The PDK used here is IHP SG13G2 with a modified .lib file: the timing, capacitance and power values were changed, while the .lef, .gds and wire RC files are unchanged. All results below are for the modified .lib, and differ from what the original PDK gives.

### src/rtl/mem_access_unit.sv
// mem_access_unit: M-stage load/store engine driving a simple request/ack memory port.
// An aligned access in IDLE is captured once. It is held on the memory port with mem_req high
// until mem_ack arrives or ACK_TIMEOUT cycles pass. The unit then spends one RESP cycle
// reporting the result. Byte lanes are big-endian: byte offset 0 is mem_rdata[31:24].
//
// Ports:
//   clk, rst                   clock, synchronous active-low reset
//   MemWriteM, MemToRegM       store / load request (store wins when both are high)
//   MaskOp, LoadSignM          access size (00 word, 01 byte, 10 half, 11 word), sign-extend
//   AddrM, WriteDataM          byte address, right-justified store data
//   StallM, MisalignM          pipeline freeze, combinational misalignment flag
//   ReadValidW, ReadDataW      load-result pulse and extended load data
//   ErrorM                     one-cycle pulse on ack timeout
//   mem_req .. mem_rdata       memory request/ack interface
module mem_access_unit #(
  parameter int unsigned ACK_TIMEOUT = 16
) (
  input  logic        clk,
  input  logic        rst,
  input  logic        MemWriteM,
  input  logic        MemToRegM,
  input  logic [1:0]  MaskOp,
  input  logic        LoadSignM,
  input  logic [31:0] AddrM,
  input  logic [31:0] WriteDataM,
  output logic        StallM,
  output logic        MisalignM,
  output logic        ReadValidW,
  output logic [31:0] ReadDataW,
  output logic        ErrorM,
  output logic        mem_req,
  output logic        mem_we,
  output logic [3:0]  mem_be,
  output logic [31:0] mem_addr,
  output logic [31:0] mem_wdata,
  input  logic        mem_ack,
  input  logic [31:0] mem_rdata
);

  localparam int unsigned CntW = (ACK_TIMEOUT > 1) ? $clog2(ACK_TIMEOUT) : 1;
  localparam logic [CntW-1:0] LastCnt = CntW'(ACK_TIMEOUT - 1);

  typedef enum logic [1:0] {StIdle, StAccess, StResp} state_e;
  state_e state_q, state_d;

  logic [CntW-1:0] cnt_q;
  logic            we_q, load_q, sign_q, byte_q, half_q;
  logic [1:0]      off_q;
  logic [3:0]      be_q;
  logic [31:0]     addr_q, wdata_q, rdata_q;
  logic            rvalid_q, err_q;

  logic        access, is_byte, is_half, is_word, misalign, start, ack_hit, timeout;
  logic [3:0]  be_d;
  logic [31:0] wdata_d, load_ext;
  logic [7:0]  lane_byte;
  logic [15:0] lane_half;

  assign access   = MemWriteM | MemToRegM;
  assign is_byte  = (MaskOp == 2'b01);
  assign is_half  = (MaskOp == 2'b10);
  assign is_word  = ~is_byte & ~is_half;
  assign misalign = access & ((is_word & (AddrM[1:0] != 2'b00)) | (is_half & AddrM[0]));
  assign start    = (state_q == StIdle) & access & ~misalign;
  assign ack_hit  = (state_q == StAccess) & mem_ack;
  // The ACK_TIMEOUT-th ACCESS cycle without ack ends the access.
  assign timeout  = (state_q == StAccess) & ~mem_ack & (cnt_q == LastCnt);

  // State register
  always_ff @(posedge clk) begin
    if (!rst) state_q <= StIdle;
    else      state_q <= state_d;
  end

  // Next-state logic
  always_comb begin
    state_d = state_q;
    unique case (state_q)
      StIdle:   if (start) state_d = StAccess;
      StAccess: if (ack_hit || timeout) state_d = StResp;
      StResp:   state_d = StIdle;
      default:  state_d = StIdle;
    endcase
  end

  // FSM outputs
  always_comb begin
    StallM  = 1'b0;
    mem_req = 1'b0;
    unique case (state_q)
      StIdle:   StallM = start;
      StAccess: begin
        StallM  = 1'b1;
        mem_req = 1'b1;
      end
      default: ;
    endcase
  end

  // Request lane enables and replicated store data
  always_comb begin
    be_d    = 4'b1111;
    wdata_d = WriteDataM;
    if (is_byte) begin
      be_d    = 4'b1000 >> AddrM[1:0];
      wdata_d = {4{WriteDataM[7:0]}};
    end else if (is_half) begin
      be_d    = AddrM[1] ? 4'b0011 : 4'b1100;
      wdata_d = {2{WriteDataM[15:0]}};
    end
  end

  // Load lane select and extension
  always_comb begin
    lane_byte = mem_rdata[7:0];
    unique case (off_q)
      2'd0:    lane_byte = mem_rdata[31:24];
      2'd1:    lane_byte = mem_rdata[23:16];
      2'd2:    lane_byte = mem_rdata[15:8];
      default: lane_byte = mem_rdata[7:0];
    endcase
    lane_half = off_q[1] ? mem_rdata[15:0] : mem_rdata[31:16];
    if (byte_q)      load_ext = {{24{sign_q & lane_byte[7]}}, lane_byte};
    else if (half_q) load_ext = {{16{sign_q & lane_half[15]}}, lane_half};
    else             load_ext = mem_rdata;
  end

  // Request capture, timeout counter and response registers
  always_ff @(posedge clk) begin
    if (!rst) begin
      cnt_q    <= '0;
      we_q     <= 1'b0;
      load_q   <= 1'b0;
      sign_q   <= 1'b0;
      byte_q   <= 1'b0;
      half_q   <= 1'b0;
      off_q    <= 2'b00;
      be_q     <= 4'b0000;
      addr_q   <= '0;
      wdata_q  <= '0;
      rdata_q  <= '0;
      rvalid_q <= 1'b0;
      err_q    <= 1'b0;
    end else begin
      rvalid_q <= 1'b0;
      err_q    <= 1'b0;
      if (start) begin
        cnt_q   <= '0;
        we_q    <= MemWriteM;
        load_q  <= ~MemWriteM;
        sign_q  <= LoadSignM;
        byte_q  <= is_byte;
        half_q  <= is_half;
        off_q   <= AddrM[1:0];
        be_q    <= be_d;
        addr_q  <= {AddrM[31:2], 2'b00};
        wdata_q <= wdata_d;
      end else if (state_q == StAccess) begin
        cnt_q <= cnt_q + CntW'(1);
      end
      if (ack_hit) begin
        if (load_q) rdata_q <= load_ext;
        rvalid_q <= load_q;
      end else if (timeout) begin
        if (load_q) rdata_q <= '0;
        rvalid_q <= load_q;
        err_q    <= 1'b1;
      end
    end
  end

  assign MisalignM  = misalign;
  assign ReadValidW = rvalid_q;
  assign ReadDataW  = rdata_q;
  assign ErrorM     = err_q;
  assign mem_we     = we_q;
  assign mem_be     = be_q;
  assign mem_addr   = addr_q;
  assign mem_wdata  = wdata_q;

endmodule

### config.mk
export PLATFORM = ihp-sg13g2
export DESIGN_NAME = mem_access_unit
export DESIGN_NICKNAME = d
export VERILOG_FILES = /design/src/rtl/mem_access_unit.sv
export SDC_FILE = /design/constraint.sdc
export NUM_CORES = 1
export LEC_CHECK = 0
export ABC_AREA = 1
export BUFFER_PORTS_ARGS = -buffer_cell sg13g2_buf_1
export CORE_MARGIN = 22
export CORE_UTILIZATION = 49
export DETAILED_ROUTE_END_ITERATION = 8
export LIB_FILES = /design/modified/sg13g2_stdcell_typ_1p20V_25C.lib
export PLACE_DENSITY = 0.77
export SYNTH_ARGS = -nofsm -noshare
export SYNTH_HDL_FRONTEND = slang
export SYNTH_SLANG_ARGS = --single-unit
### constraint.sdc
create_clock -name clk -period 1.7 [get_ports clk]
set_input_delay 0.51 -clock clk [delete_from_list [all_inputs] [get_ports clk]]
set_output_delay 0.51 -clock clk [all_outputs]
set_load 0.01 [all_outputs]
### ihp-sg13g2_excerpts/config.mk
# Excerpt of ihp-sg13g2/config.mk
# A value set with ?= is a default, which the design's own settings replace.
export DONT_USE_CELLS += \
sg13g2_lgcp_1 \
sg13g2_sighold \
sg13g2_slgcp_1 \
sg13g2_dfrbp_2
export MIN_ROUTING_LAYER    ?= Metal2
export MAX_ROUTING_LAYER    ?= Metal5
### ihp-sg13g2_excerpts/tech.lef
# Excerpt of ihp-sg13g2/lef/sg13g2_tech.lef
LAYER Metal2
  TYPE ROUTING ;
  DIRECTION VERTICAL ;
  PITCH 0.48 ;
  WIDTH 0.20 ;
END Metal2
LAYER Metal3
  TYPE ROUTING ;
  DIRECTION HORIZONTAL ;
  PITCH 0.42 ;
  WIDTH 0.20 ;
END Metal3
LAYER Metal4
  TYPE ROUTING ;
  DIRECTION VERTICAL ;
  PITCH 0.48 ;
  WIDTH 0.20 ;
END Metal4
LAYER Metal5
  TYPE ROUTING ;
  DIRECTION HORIZONTAL ;
  PITCH 0.42 ;
  WIDTH 0.20 ;
END Metal5
# Excerpt of ihp-sg13g2/lef/sg13g2_stdcell.lef
SITE CoreSite
  CLASS CORE ;
  SIZE 0.48 BY 3.78 ;
END CoreSite
### ihp-sg13g2_excerpts/setRC.tcl
# Excerpt of ihp-sg13g2/setRC.tcl
# Resistance in kohm and capacitance in pF, per um of wire. Final timing uses extracted values instead.
set_layer_rc -layer Metal2 -resistance 2.53519E-03 -capacitance 1.69121E-04
set_layer_rc -layer Metal3 -resistance 1.54329E-03 -capacitance 1.82832E-04
set_layer_rc -layer Metal4 -resistance 6.31424E-04 -capacitance 1.66454E-04
set_layer_rc -layer Metal5 -resistance 6.84051E-04 -capacitance 8.57431E-05
set_wire_rc -signal -resistance 2.07259E-03 -capacitance 1.73072E-04
set_wire_rc -clock -resistance 2.48603E-03 -capacitance 1.44812E-04
### ihp-sg13g2_excerpts/modified/cells.lib
/* Modified .lib (not the original IHP SG13G2 values) */
/* An excerpt, not the whole library; the values are the modified ones that the flow read. It holds,
   for a selection of cell families, the type with the most total area after synthesis (run 1). Some
   cells of the worst setup path after synthesis (run 1) are included. Some of that path's arcs have
   their delay table, with only the index points near the path's slews and loads. The other tables
   are samples, cut to their first index points. Other cells, attributes and tables are omitted. */
/* /design/modified/sg13g2_stdcell_typ_1p20V_25C.lib (modified) */
library (sg13g2_stdcell_typ_1p20V_25C) {
  delay_model : table_lookup;
  capacitive_load_unit (1,pf);
  leakage_power_unit : "1pW";
  time_unit : "1ns";
  voltage_unit : "1V";
  nom_voltage : 1.2;
  power_lut_template (POWER_7x7ds1) {
    variable_1 : input_transition_time;
    variable_2 : total_output_net_capacitance;
  }
  lu_table_template (TIMING_DELAY_7x7ds1) {
    variable_1 : input_net_transition;
    variable_2 : total_output_net_capacitance;
  }
  power_lut_template (passive_POWER_7x1ds1) {
    variable_1 : input_transition_time;
  }
  cell (sg13g2_a21oi_1) {
    area : 9.072;
    cell_leakage_power : 119.056;
    pin (Y) {
      direction : "output";
      function : "!((A1*A2)+B1)";
      timing () {
        related_pin : "A1";
        timing_sense : negative_unate;
        timing_type : combinational;
        cell_rise (TIMING_DELAY_7x7ds1) {
          index_1 ("0.0186, 0.0966");
          index_2 ("0.001, 0.0234");
          values ( \
            "0.0755254, 0.287712", \
            "0.116963, 0.339971" \
          );
        }
      }
    }
    pin (A1) {
      direction : "input";
      capacitance : 0.00229058;
    }
    pin (A2) {
      direction : "input";
      capacitance : 0.00231761;
    }
    pin (B1) {
      direction : "input";
      capacitance : 0.0021875;
    }
  }
  cell (sg13g2_and2_1) {
    area : 9.072;
    cell_leakage_power : 85.3182;
    pin (X) {
      direction : "output";
      function : "(A*B)";
      timing () {
        related_pin : "A";
        timing_sense : positive_unate;
        timing_type : combinational;
        cell_rise (TIMING_DELAY_7x7ds1) {
          index_1 ("0.0186, 0.0966");
          index_2 ("0.001, 0.0234");
          values ( \
            "0.0709383, 0.144538", \
            "0.105381, 0.180022" \
          );
        }
      }
    }
    pin (A) {
      direction : "input";
      capacitance : 0.00239001;
    }
    pin (B) {
      direction : "input";
      capacitance : 0.00238395;
    }
  }
  cell (sg13g2_buf_2) {
    area : 9.072;
    pin (X) {
      direction : "output";
      function : "A";
      timing () {
        related_pin : "A";
        timing_sense : positive_unate;
        timing_type : combinational;
        cell_fall (TIMING_DELAY_7x7ds1) {
          index_1 ("0.0186, 0.0966, 0.174");
          index_2 ("0.001, 0.0468");
          values ( \
            "0.0958449, 0.192432", \
            "0.152806, 0.251434", \
            "0.190256, 0.291874" \
          );
        }
      }
    }
    pin (A) {
      direction : "input";
      capacitance : 0.00191206;
    }
  }
  cell (sg13g2_buf_8) {
    area : 23.5872;
    cell_leakage_power : 512.591;
    pin (X) {
      direction : "output";
      function : "A";
    }
    pin (A) {
      direction : "input";
      capacitance : 0.00625302;
    }
  }
  cell (sg13g2_dfrbpq_1) {
    area : 48.9888;
    cell_leakage_power : 495.201;
    pin (Q) {
      direction : "output";
      function : "IQ";
      timing () {
        related_pin : "CLK";
        timing_sense : non_unate;
        timing_type : rising_edge;
        cell_rise (TIMING_DELAY_7x7ds1) {
          index_1 ("0.0186, 0.0966, 0.174");
          index_2 ("0.001, 0.0234");
          values ( \
            "0.26573, 0.376645", \
            "0.329601, 0.441493", \
            "0.373238, 0.484925" \
          );
        }
      }
    }
    pin (CLK) {
      direction : "input";
      capacitance : 0.00288047;
      internal_power () {
        rise_power (passive_POWER_7x1ds1) {
          index_1 ("0.0186, 0.0966, 0.174");
          values ( \
            "0.0143608, 0.0138587, 0.013893" \
          );
        }
      }
    }
    pin (D) {
      direction : "input";
      capacitance : 0.0014764;
    }
    pin (RESET_B) {
      direction : "input";
      capacitance : 0.00529013;
    }
    ff (IQ,IQN) {
      clear : "RESET_B'";
      clocked_on : "CLK";
      next_state : "D";
    }
  }
  cell (sg13g2_inv_1) {
    area : 5.4432;
    cell_leakage_power : 46.6224;
    pin (Y) {
      direction : "output";
      function : "!(A)";
      timing () {
        related_pin : "A";
        timing_sense : negative_unate;
        timing_type : combinational;
        cell_fall (TIMING_DELAY_7x7ds1) {
          index_1 ("0.0186, 0.0966");
          index_2 ("0.001, 0.0234");
          values ( \
            "0.0280362, 0.101729", \
            "0.0559547, 0.166168" \
          );
        }
      }
    }
    pin (A) {
      direction : "input";
      capacitance : 0.00206456;
    }
  }
  cell (sg13g2_nand2_1) {
    area : 7.2576;
    cell_leakage_power : 92.62;
    pin (Y) {
      direction : "output";
      function : "!(A*B)";
      timing () {
        related_pin : "A";
        timing_sense : negative_unate;
        timing_type : combinational;
        cell_rise (TIMING_DELAY_7x7ds1) {
          index_1 ("0.0186, 0.0966, 0.174");
          index_2 ("0.001, 0.0234, 0.039");
          values ( \
            "0.0327139, 0.125079, 0.187338", \
            "0.0629361, 0.186499, 0.250979", \
            "0.0780182, 0.235164, 0.307345" \
          );
        }
      }
      internal_power () {
        related_pin : "B";
        rise_power (POWER_7x7ds1) {
          index_1 ("0.0186, 0.0966");
          index_2 ("0.001, 0.0234");
          values ( \
            "0.00166879, 0.00179501", \
            "0.00153828, 0.00167855" \
          );
        }
      }
    }
    pin (A) {
      direction : "input";
      capacitance : 0.00282821;
    }
    pin (B) {
      direction : "input";
      capacitance : 0.00291856;
    }
  }
  cell (sg13g2_nor2_1) {
    area : 7.2576;
    cell_leakage_power : 98.679;
    pin (Y) {
      direction : "output";
      function : "!(A+B)";
      internal_power () {
        related_pin : "B";
        rise_power (POWER_7x7ds1) {
          index_1 ("0.0186, 0.0966, 0.174");
          index_2 ("0.001, 0.0234");
          values ( \
            "0.00266232, 0.00316028", \
            "0.00256289, 0.00285839", \
            "0.00274655, 0.00283202" \
          );
        }
      }
    }
    pin (A) {
      direction : "input";
      capacitance : 0.00234132;
    }
    pin (B) {
      direction : "input";
      capacitance : 0.00224768;
    }
  }
  cell (sg13g2_nor2_2) {
    area : 10.8864;
    pin (Y) {
      direction : "output";
      function : "!(A+B)";
      timing () {
        related_pin : "B";
        timing_sense : negative_unate;
        timing_type : combinational;
        cell_fall (TIMING_DELAY_7x7ds1) {
          index_1 ("0.0186, 0.0966");
          index_2 ("0.001, 0.0234");
          values ( \
            "0.0237085, 0.0571325", \
            "0.04636, 0.10446" \
          );
        }
      }
    }
    pin (A) {
      direction : "input";
      capacitance : 0.00446856;
    }
    pin (B) {
      direction : "input";
      capacitance : 0.00431533;
    }
  }
  cell (sg13g2_nor2b_1) {
    area : 9.072;
    pin (Y) {
      direction : "output";
      function : "!(A+!B_N)";
      timing () {
        related_pin : "B_N";
        timing_sense : positive_unate;
        timing_type : combinational;
        cell_fall (TIMING_DELAY_7x7ds1) {
          index_1 ("0.0186, 0.0966");
          index_2 ("0.001, 0.0234, 0.039");
          values ( \
            "0.0707144, 0.135503, 0.177498", \
            "0.110789, 0.176994, 0.219083" \
          );
        }
      }
    }
    pin (A) {
      direction : "input";
      capacitance : 0.00225108;
    }
    pin (B_N) {
      direction : "input";
      capacitance : 0.00174477;
    }
  }
  cell (sg13g2_o21ai_1) {
    area : 9.072;
    cell_leakage_power : 115.242;
    pin (Y) {
      direction : "output";
      function : "!((A1+A2)*B1)";
      timing () {
        related_pin : "A1";
        timing_sense : negative_unate;
        timing_type : combinational;
        cell_rise (TIMING_DELAY_7x7ds1) {
          index_1 ("0.0186, 0.0966, 0.174");
          index_2 ("0.001, 0.0234");
          values ( \
            "0.100262, 0.33544", \
            "0.143022, 0.384048", \
            "0.170826, 0.425647" \
          );
        }
      }
    }
    pin (A1) {
      direction : "input";
      capacitance : 0.00306811;
    }
    pin (A2) {
      direction : "input";
      capacitance : 0.00303995;
    }
    pin (B1) {
      direction : "input";
      capacitance : 0.00292076;
    }
  }
  cell (sg13g2_or3_1) {
    area : 12.7008;
    cell_leakage_power : 75.5923;
    pin (X) {
      direction : "output";
      function : "(A+B+C)";
      timing () {
        related_pin : "A";
        timing_sense : positive_unate;
        timing_type : combinational;
        cell_rise (TIMING_DELAY_7x7ds1) {
          index_1 ("0.0186, 0.0966");
          index_2 ("0.001, 0.0234, 0.039");
          values ( \
            "0.0664931, 0.136163, 0.181184", \
            "0.108605, 0.178681, 0.223661" \
          );
        }
      }
    }
    pin (A) {
      direction : "input";
      capacitance : 0.00223104;
    }
    pin (B) {
      direction : "input";
      capacitance : 0.00217376;
    }
    pin (C) {
      direction : "input";
      capacitance : 0.00206665;
    }
  }
  cell (sg13g2_tiehi) {
    area : 7.2576;
    cell_leakage_power : 67.3567;
    pin (L_HI) {
      direction : "output";
      function : "1";
    }
  }
}
The following results are with the modified .lib, not the original.
The excerpt's cells in the synthesized netlist (run 1)
{ "synth_cell_usage": {"columns": ["cell", "n", "total_area_um2"], "rows": [
  ["dfrbpq_1", 113, 5535.7],
  ["nor2_1", 207, 1502.3],
  ["nor2b_1", 57, 517.1],
  ["nand2_1", 55, 399.2],
  ["inv_1", 66, 359.3],
  ["a21oi_1", 35, 317.5],
  ["buf_8", 12, 283.0],
  ["nor2_2", 25, 272.2],
  ["o21ai_1", 30, 272.2],
  ["buf_2", 13, 117.9],
  ["and2_1", 10, 90.7],
  ["or3_1", 1, 12.7],
  ["tiehi", 1, 7.3],
  ["types not in the excerpt (19)", 224, 2445.8],
  ["all cells", 849, 12132.9]
]} }

Slew, load and delay along the worst setup path after synthesis (run 1)
Ideal clock, no wire load.
{ "synth_path_start": {"kind": "input-to-output", "port_arrival_ns": 0.5100} }
{ "synth_arcs": {"columns": ["cell", "arc", "edge_in_out", "input_transition_ns", "output_load_pF", "cell_delay_ns", "t_out_ns"], "rows": [
  ["nor2b_1", "B_N->Y", "fall->fall", 0.0000, 0.0019, 0.0637, 0.5737],
  ["buf_2", "A->X", "fall->fall", 0.0240, 0.0145, 0.1283, 0.7020],
  ["nor2_1", "A->Y", "fall->rise", 0.0557, 0.0044, 0.0885, 0.7906],
  ["nor2_2", "B->Y", "rise->fall", 0.0702, 0.0062, 0.0501, 0.8407],
  ["buf_8", "A->X", "fall->fall", 0.0322, 0.0196, 0.1194, 0.9601],
  ["buf_8", "A->X", "fall->fall", 0.0368, 0.0231, 0.1248, 1.0850],
  ["nor2_1", "B->Y", "fall->rise", 0.0390, 0.0044, 0.0741, 1.1591],
  ["inv_1", "A->Y", "rise->fall", 0.0730, 0.0100, 0.0873, 1.2464]
]} }
{ "synth_capture": {"t_arrival_ns": 1.2464, "required_time_ns": 1.1900, "setup_slack_ns": -0.0564} }

The following results are with the modified .lib, not the original.
==> metrics.txt, run 1 <==
final core occ 0.700; worst hold slack between 0.2 and 0.25 ns; CP Class register to output port; critical-path cell list or3_1 -> nor2_2 -> buf_8 -> nor2_2 -> inv_2 -> buf_8; CP startpoint kind register; clock skew 0.0110 ns; initial antenna violation count 0; setup ws final -0.291 ns; die area 0.0405 mm^2; Yosys warning count 1; Worst Path Required 1.19 ns; WL final 30.4 mm; Tcrit/Tclk final 1.17; crit path DAT 1.48 ns; Clock Path Buffers 3; clock sink count 113; clock period minus worst slack 1.99 ns; Pleak 613 nW; routed via count 6610; Die Y 201 um; Mapped Cells 849; slowest stage cell, crit path dfrbpq_1; Via density 5.03; final antenna-violating net count 0; final cell count without fillers 1314; post-synth cell types 32; Initial Utilization 0.499; drt wl/cell 23.2 um; Max Cap Viol 0; Avg Cell Area, Syn between 10 and 15 um^2; most frequent cells in the layout buf_1, nor2_1, tiehi, dfrbpq_1, nor2b_2; final setup fails 36; Layout area overhead 40.4%; core area 0.0243 mm^2; grt ovf 0; most common cell after layout, fill and taps aside buf_1; Finished Cell Area 0.0170 mm^2; Die X 201 um; unrepaired setup endpoints after global routing true; dpl cells 1245; reg2reg setup slack -0.17 ns; Site Rows 41; worst slew pin tran 0.338 ns; Max Slew Vio Count 0; # port buffers 207; fraction of final layout cells sized beyond drive strength 1 0.199; cell area after placement 0.0147 mm^2; slowest cell delay on critical path 0.31 ns; TritonCTS clock tree built; detailed placement HPWL about 24 mm; total power 0.00978 W; Hold WC Path Type input pin to register; Layout Nets ~1400; largest net degree at the start of global routing 17; Max rail drop VDD 7970 uV; n_taps 0; Worst-Skew Late Latency 0.56 ns; Root Buffer buf_8; first-pass GRT wire length approximately 45 mm; Crit. End Element output port; Total GRT Usage 0.0990; Max FO, Critical Path 2; failing checks fanout limit, setup timing; initial DRC count 289; outcome complete, but fails checks; Clock Pin Slew Worst Setup and Hold Paths 0.04 ns; Cell Pwr Density 574 mW/mm^2; antenna fix cells 0; Rel. slew slack 0.865; Post-Syn Area 0.0121 mm^2; I/O pin count 210; vias in the first global route 6671; Num CTS Buffers 49; Seq/Total Area, Yosys 0.456; DRC 0; number of H-tree levels 5; #FFs+latches synth 113; max-fanout violation count 1; 1st-pass router iterations 5; routability congestion estimate from global placement a little over 0.6; final hold viol count 0; Fmax achieved 502 MHz
## registers in the layout (all words and copies together) (netlist names), 2 cells and up
register and count:
mem_be 4, mem_addr 30, state_q 2, mem_wdata 32
off_q 2, ReadDataW 32, cnt_q 4
## kinds of logic after synthesis
kind of cell / count (synthesis) / synth area share
AND/OR/NAND/NOR: 534 / 0.389
buffers and inverters: 134 / 0.104
flip-flops: 113 / 0.456
AO/OA/AOI/OAI: 66 / 0.0495
other: 2 / 0.00120
## metrics by stage
stage | setup slack, ns | setup TNS (ns)
6_report | -0.291 | -4.78
5_1_grt | -0.404 | -9.83
4_1_cts | -0.292 | -4.06
3_3_place_gp | -0.348 | -22.73
3_5_place_dp | -0.437 | -27.82
2_1_floorplan | 0.000829 | 0
## repair_timing
item | in CTS | in global routing
hold buffers | 0 | 0
endpoints found under the hold margin | 0 | 0
pin swaps | 6 | 9
setup endpoints to repair | 15 | 90
setup buffers | 4 | 1
resized for setup | 31 | 56
cloned | 0 | 0
## where the power goes
| part | total, W | switching (W) | internal, W |
|---|---|---|---|
| Combinational | 0.00101 | 0.000529 | 0.000482 |
| Clock | 0.00374 | 0.00101 | 0.00273 |
| Sequential | 0.00503 | 0.0000618 | 0.00497 |
| Total | 0.00978 | 0.00160 | 0.00818 |
## routing by layer
layer / wire length (um) / vias to the layer above / global-route usage
Metal5: 7 / - / 0
Metal4: 928 / 2 / 0.00323
Metal3: 13400 / 161 / 0.155
Metal2: 16100 / 2920 / 0.249
Metal1: - / 3527 / -
## path summary, 6_finish.rpt
check / start / end / depth (start not counted)
setup / recovery: state_q[1]$_SDFFE_PN0P_ / StallM / 6
hold / removal: AddrM[23] / mem_addr[23]$_SDFFE_PN0P_ / 3
setup reg to reg: state_q[1]$_SDFFE_PN0P_ / ReadDataW[20]$_SDFFE_PN0P_ / 10
hold reg to reg: mem_addr[17]$_SDFFE_PN0P_ / mem_addr[17]$_SDFFE_PN0P_ / 2
## cells in the mapped netlist
cell type	count	area share
buf_8	12	0.023
nor2b_2	67	0.070
a21oi_1	35	0.026
tiehi	1	0.00060
a22oi_1	1	0.00089
o21ai_1	30	0.022
nor3_1	71	0.053
nor3_2	3	0.0040
inv_1	66	0.030
buf_16	2	0.0075
inv_2	10	0.0060
nand3b_1	1	0.0010
buf_4	12	0.014
nand2_1	55	0.033
nor2_2	25	0.022
nand2b_1	4	0.0030
nand3_1	20	0.015
nor2_1	207	0.12
dlygate4sd2_1	1	0.0012
or3_1	1	0.0010
nand2_2	3	0.0027
dfrbpq_1	113	0.46
nor4_1	3	0.0027
buf_2	13	0.0097
inv_8	1	0.0015
and3_1	6	0.0063
buf_1	16	0.0096
tielo	1	0.00060
nor2b_1	57	0.043
nand2b_2	1	0.0012
inv_4	1	0.00090
and2_1	10	0.0075
## area by class of cell
| cell class | instances | area (um^2) |
|---|---|---|
| multi-input cells | 600 | 5420 |
| flip-flops and latches | 113 | 5540 |
| tie cells | 115 | 835 |
| repair buffers | 344 | 3020 |
| clock buffers | 64 | 1720 |
| inverters | 78 | 492 |
| fillers | 1169 | 7290 |
## critical path, delay by kind of cell, from the launching register on
family / cells / cell delay (ns)
DFF: 1 / 0.31
and+or+nand+nor: 3 / 0.33
buffers and inverters: 3 / 0.30
(Power assumes the default switching activity.)
==> run 2: changes to the inputs <==
- CORE_MARGIN: 22 -> 24
- CORE_UTILIZATION: 49 -> 51
- clock period: 1.7 -> 2.4 ns (I/O delays scaled with it)
The following results are with the modified .lib, not the original.
==> run 2 against run 1 <==
  * The run ends with fanout limit unresolved
  * Largest cell class unchanged
  * Wire length shrank 3.8%
  * Via count shrank 4.5%
  * Setup slack gained 0.41 ns
==> metrics.txt, run 2 (synthesis results as in run 1) <==
outcome complete, but fails checks (unchanged); failing checks fanout limit (was fanout limit, setup timing); Max rail drop VDD 4840 uV (was 7970 uV); detailed placement HPWL 23.8 mm (was 23.7 mm); worst hold slack 0.381 ns (was 0.204 ns); Via density 5.01 (was 5.03); Total GRT Usage 0.0954 (was 0.0990); Worst Path Required 1.68 ns (was 1.19 ns); Post-CTS Resized 0 (was 31); CTS hold repair buffers 0 (unchanged); n_taps 0 (unchanged); CP Class input pin to output port (was register to output port); Die Y 202 um (was 201 um); largest net degree at the start of global routing 17 (unchanged); Site Rows 40 (was 41); crit path to StallM (unchanged); routability congestion estimate from global placement 0.589 (was 0.620); TritonCTS clock tree built (unchanged); Worst-Skew Late Latency 0.56 ns (about the same); delay-heaviest family, CP simple AND/OR/NAND/NOR gates (unchanged); most frequent cells in the layout buf_1, nor2_1, dfrbpq_1, tiehi, nor3_1 (was buf_1, nor2_1, tiehi, dfrbpq_1, nor2b_2); cell area after placement 0.0143 mm^2 (was 0.0147 mm^2); CP startpoint kind input pin (was register); Clock Path Buffers 3 (unchanged); wl on Metal2 14.9 mm (was 16.1 mm); Finished Cell Area 0.0160 mm^2 (was 0.0170 mm^2); clock sink count 113 (unchanged); I/O pin count 210 (unchanged); r2r worst-path depth 9 (was 10); worst hold path depth 2 (was 3); vias in the first global route 6578 (was 6671); Num CTS Buffers 49 (unchanged); slowest stage cell, crit path buf_8 (was dfrbpq_1); initial antenna violation count 0 (unchanged); Fmax achieved roughly 440 MHz; worst slack, placed -0.0620 ns (was -0.437 ns); Crit. End Element output port (unchanged); Tcrit/Tclk final 0.949; Max Cap Viol 0 (unchanged); 1st-pass router iterations 5 (unchanged); Hold WC Path Type input pin to register (unchanged); Metal4 WL post-DR 1.04 mm (was 928 um); Pleak 584 nW (was 613 nW); final setup fails 0 (was 36); crit path launch MaskOp[1] (was state_q[1]$_SDFFE_PN0P_); reg2reg setup slack 0.29 ns (was -0.17 ns); Layout area overhead 32.1% (was 40.4%); max-fanout violation count 1 (unchanged); setup ws final 0.123 ns (was -0.291 ns); core area 0.0233 mm^2 (was 0.0243 mm^2); first-pass GRT wire length 44.5 mm (was 44.8 mm); number of stages on the worst setup path 10 (was 6); Initial Utilization 0.521 (was 0.499); antenna fix cells 0 (unchanged); critical-path cell list buf_1 -> inv_1 -> nor2_2 -> nor2_1 -> nor2_1 -> nor2_1 -> nor2_2 -> nor2_2 -> inv_2 -> buf_8 (was or3_1 -> nor2_2 -> buf_8 -> nor2_2 -> inv_2 -> buf_8); die area 0.0409 mm^2 (was 0.0405 mm^2); crit path DAT 1.56 ns (was 1.48 ns); drt wl/cell 23.2 um (about the same); final antenna-violating net count 0 (unchanged); total power 0.00679 W (was 0.00978 W); Buf/Inv on CP 4 (was 3); Clock Pin Slew Worst Setup and Hold Paths 0.04 ns (about the same); initial DRC count 339 (was 289); grt ovf 0 (unchanged); Root Buffer buf_8 (unchanged); slowest cell delay on critical path 0.13 ns (was 0.31 ns); routed wl Metal3 13.3 mm (was 13.4 mm); final hold viol count 0 (unchanged); fraction of final layout cells sized beyond drive strength 1 0.147 (was 0.199); # port buffers 207 (unchanged); Crit Reg-Reg Endpoint ReadDataW[6]$_SDFFE_PN0P_ (was ReadDataW[20]$_SDFFE_PN0P_); clock skew 0.0119 ns (was 0.0110 ns); unrepaired setup endpoints after global routing false (was true); routed via count 6312 (was 6610); Cell Pwr Density 424 mW/mm^2 (was 574 mW/mm^2); WL final 29.3 mm (was 30.4 mm); DRC 0 (unchanged); most common cell after layout, fill and taps aside buf_1 (unchanged); R2R Path Start half_q$_SDFFE_PN0P_ (was state_q[1]$_SDFFE_PN0P_); clock period minus worst slack 2.28 ns; Max Slew Vio Count 0 (unchanged); number of H-tree levels 5 (unchanged); Rel. slew slack 0.879 (was 0.865); postcts setup bufs 0 (was 4); Layout Nets 1352 (was 1405); worst slew pin tran 0.305 ns (was 0.338 ns); Die X 202 um (was 201 um); Max FO, Critical Path 4 (was 2)
run 2: cell count changes in the layout (fill, tap and decap cells not counted), moves of 3 or more:
cell,change
buf_8,-21
nor2_2,-4
nor3_1,+10
buf_4,-3
buf_1,+4
nor2_1,+4
nor3_2,-10
buf_2,-31
run 2: metrics by stage:
step                      setup TNS (ns)  instances  utilization
after global routing                   0       1261        0.688
final                                  0       1261        0.688
after global placement                 0       1197        0.613
after CTS                              0       1261        0.687
after floorplan                        0        962            -
after detailed placement          -0.151       1197        0.613
run 2: final cells by class:
class | instances | area (um^2)
clock buffers | 64 | 1720
repair buffers | 291 | 2140
fillers | 1204 | 7270
inverters | 78 | 463
tie cells | 115 | 835
multi-input cells | 600 | 5330
flip-flops and latches | 113 | 5540
run 2: worst min path at each step:
stage | startpoint | to | slack, ns
after detailed placement | mem_addr[22]$_SDFFE_PN0P_ | mem_addr[22]$_SDFFE_PN0P_ | 0.47
after global routing | AddrM[20] | mem_addr[20]$_SDFFE_PN0P_ | 0.34
after floorplan | sign_q$_SDFFE_PN0P_ | sign_q$_SDFFE_PN0P_ | 0.44
final | mem_ack | ErrorM$_SDFF_PP0_ | 0.38
after global placement | mem_addr[17]$_SDFFE_PN0P_ | mem_addr[17]$_SDFFE_PN0P_ | 0.46
after CTS | mem_ack | ErrorM$_SDFF_PP0_ | 0.35
run 2: per-layer routing:
metal,share of wire,track usage
Metal5,0,0
Metal4,0.035,0.00234
Metal3,0.46,0.156
Metal2,0.51,0.231
run 2: where the power goes:
part	total (W)	internal, W	switching (W)
registers	0.00356	0.00352	0.0000410
logic	0.000607	0.000260	0.000346
clock network	0.00263	0.00194	0.000693
total	0.00679	0.00571	0.00108
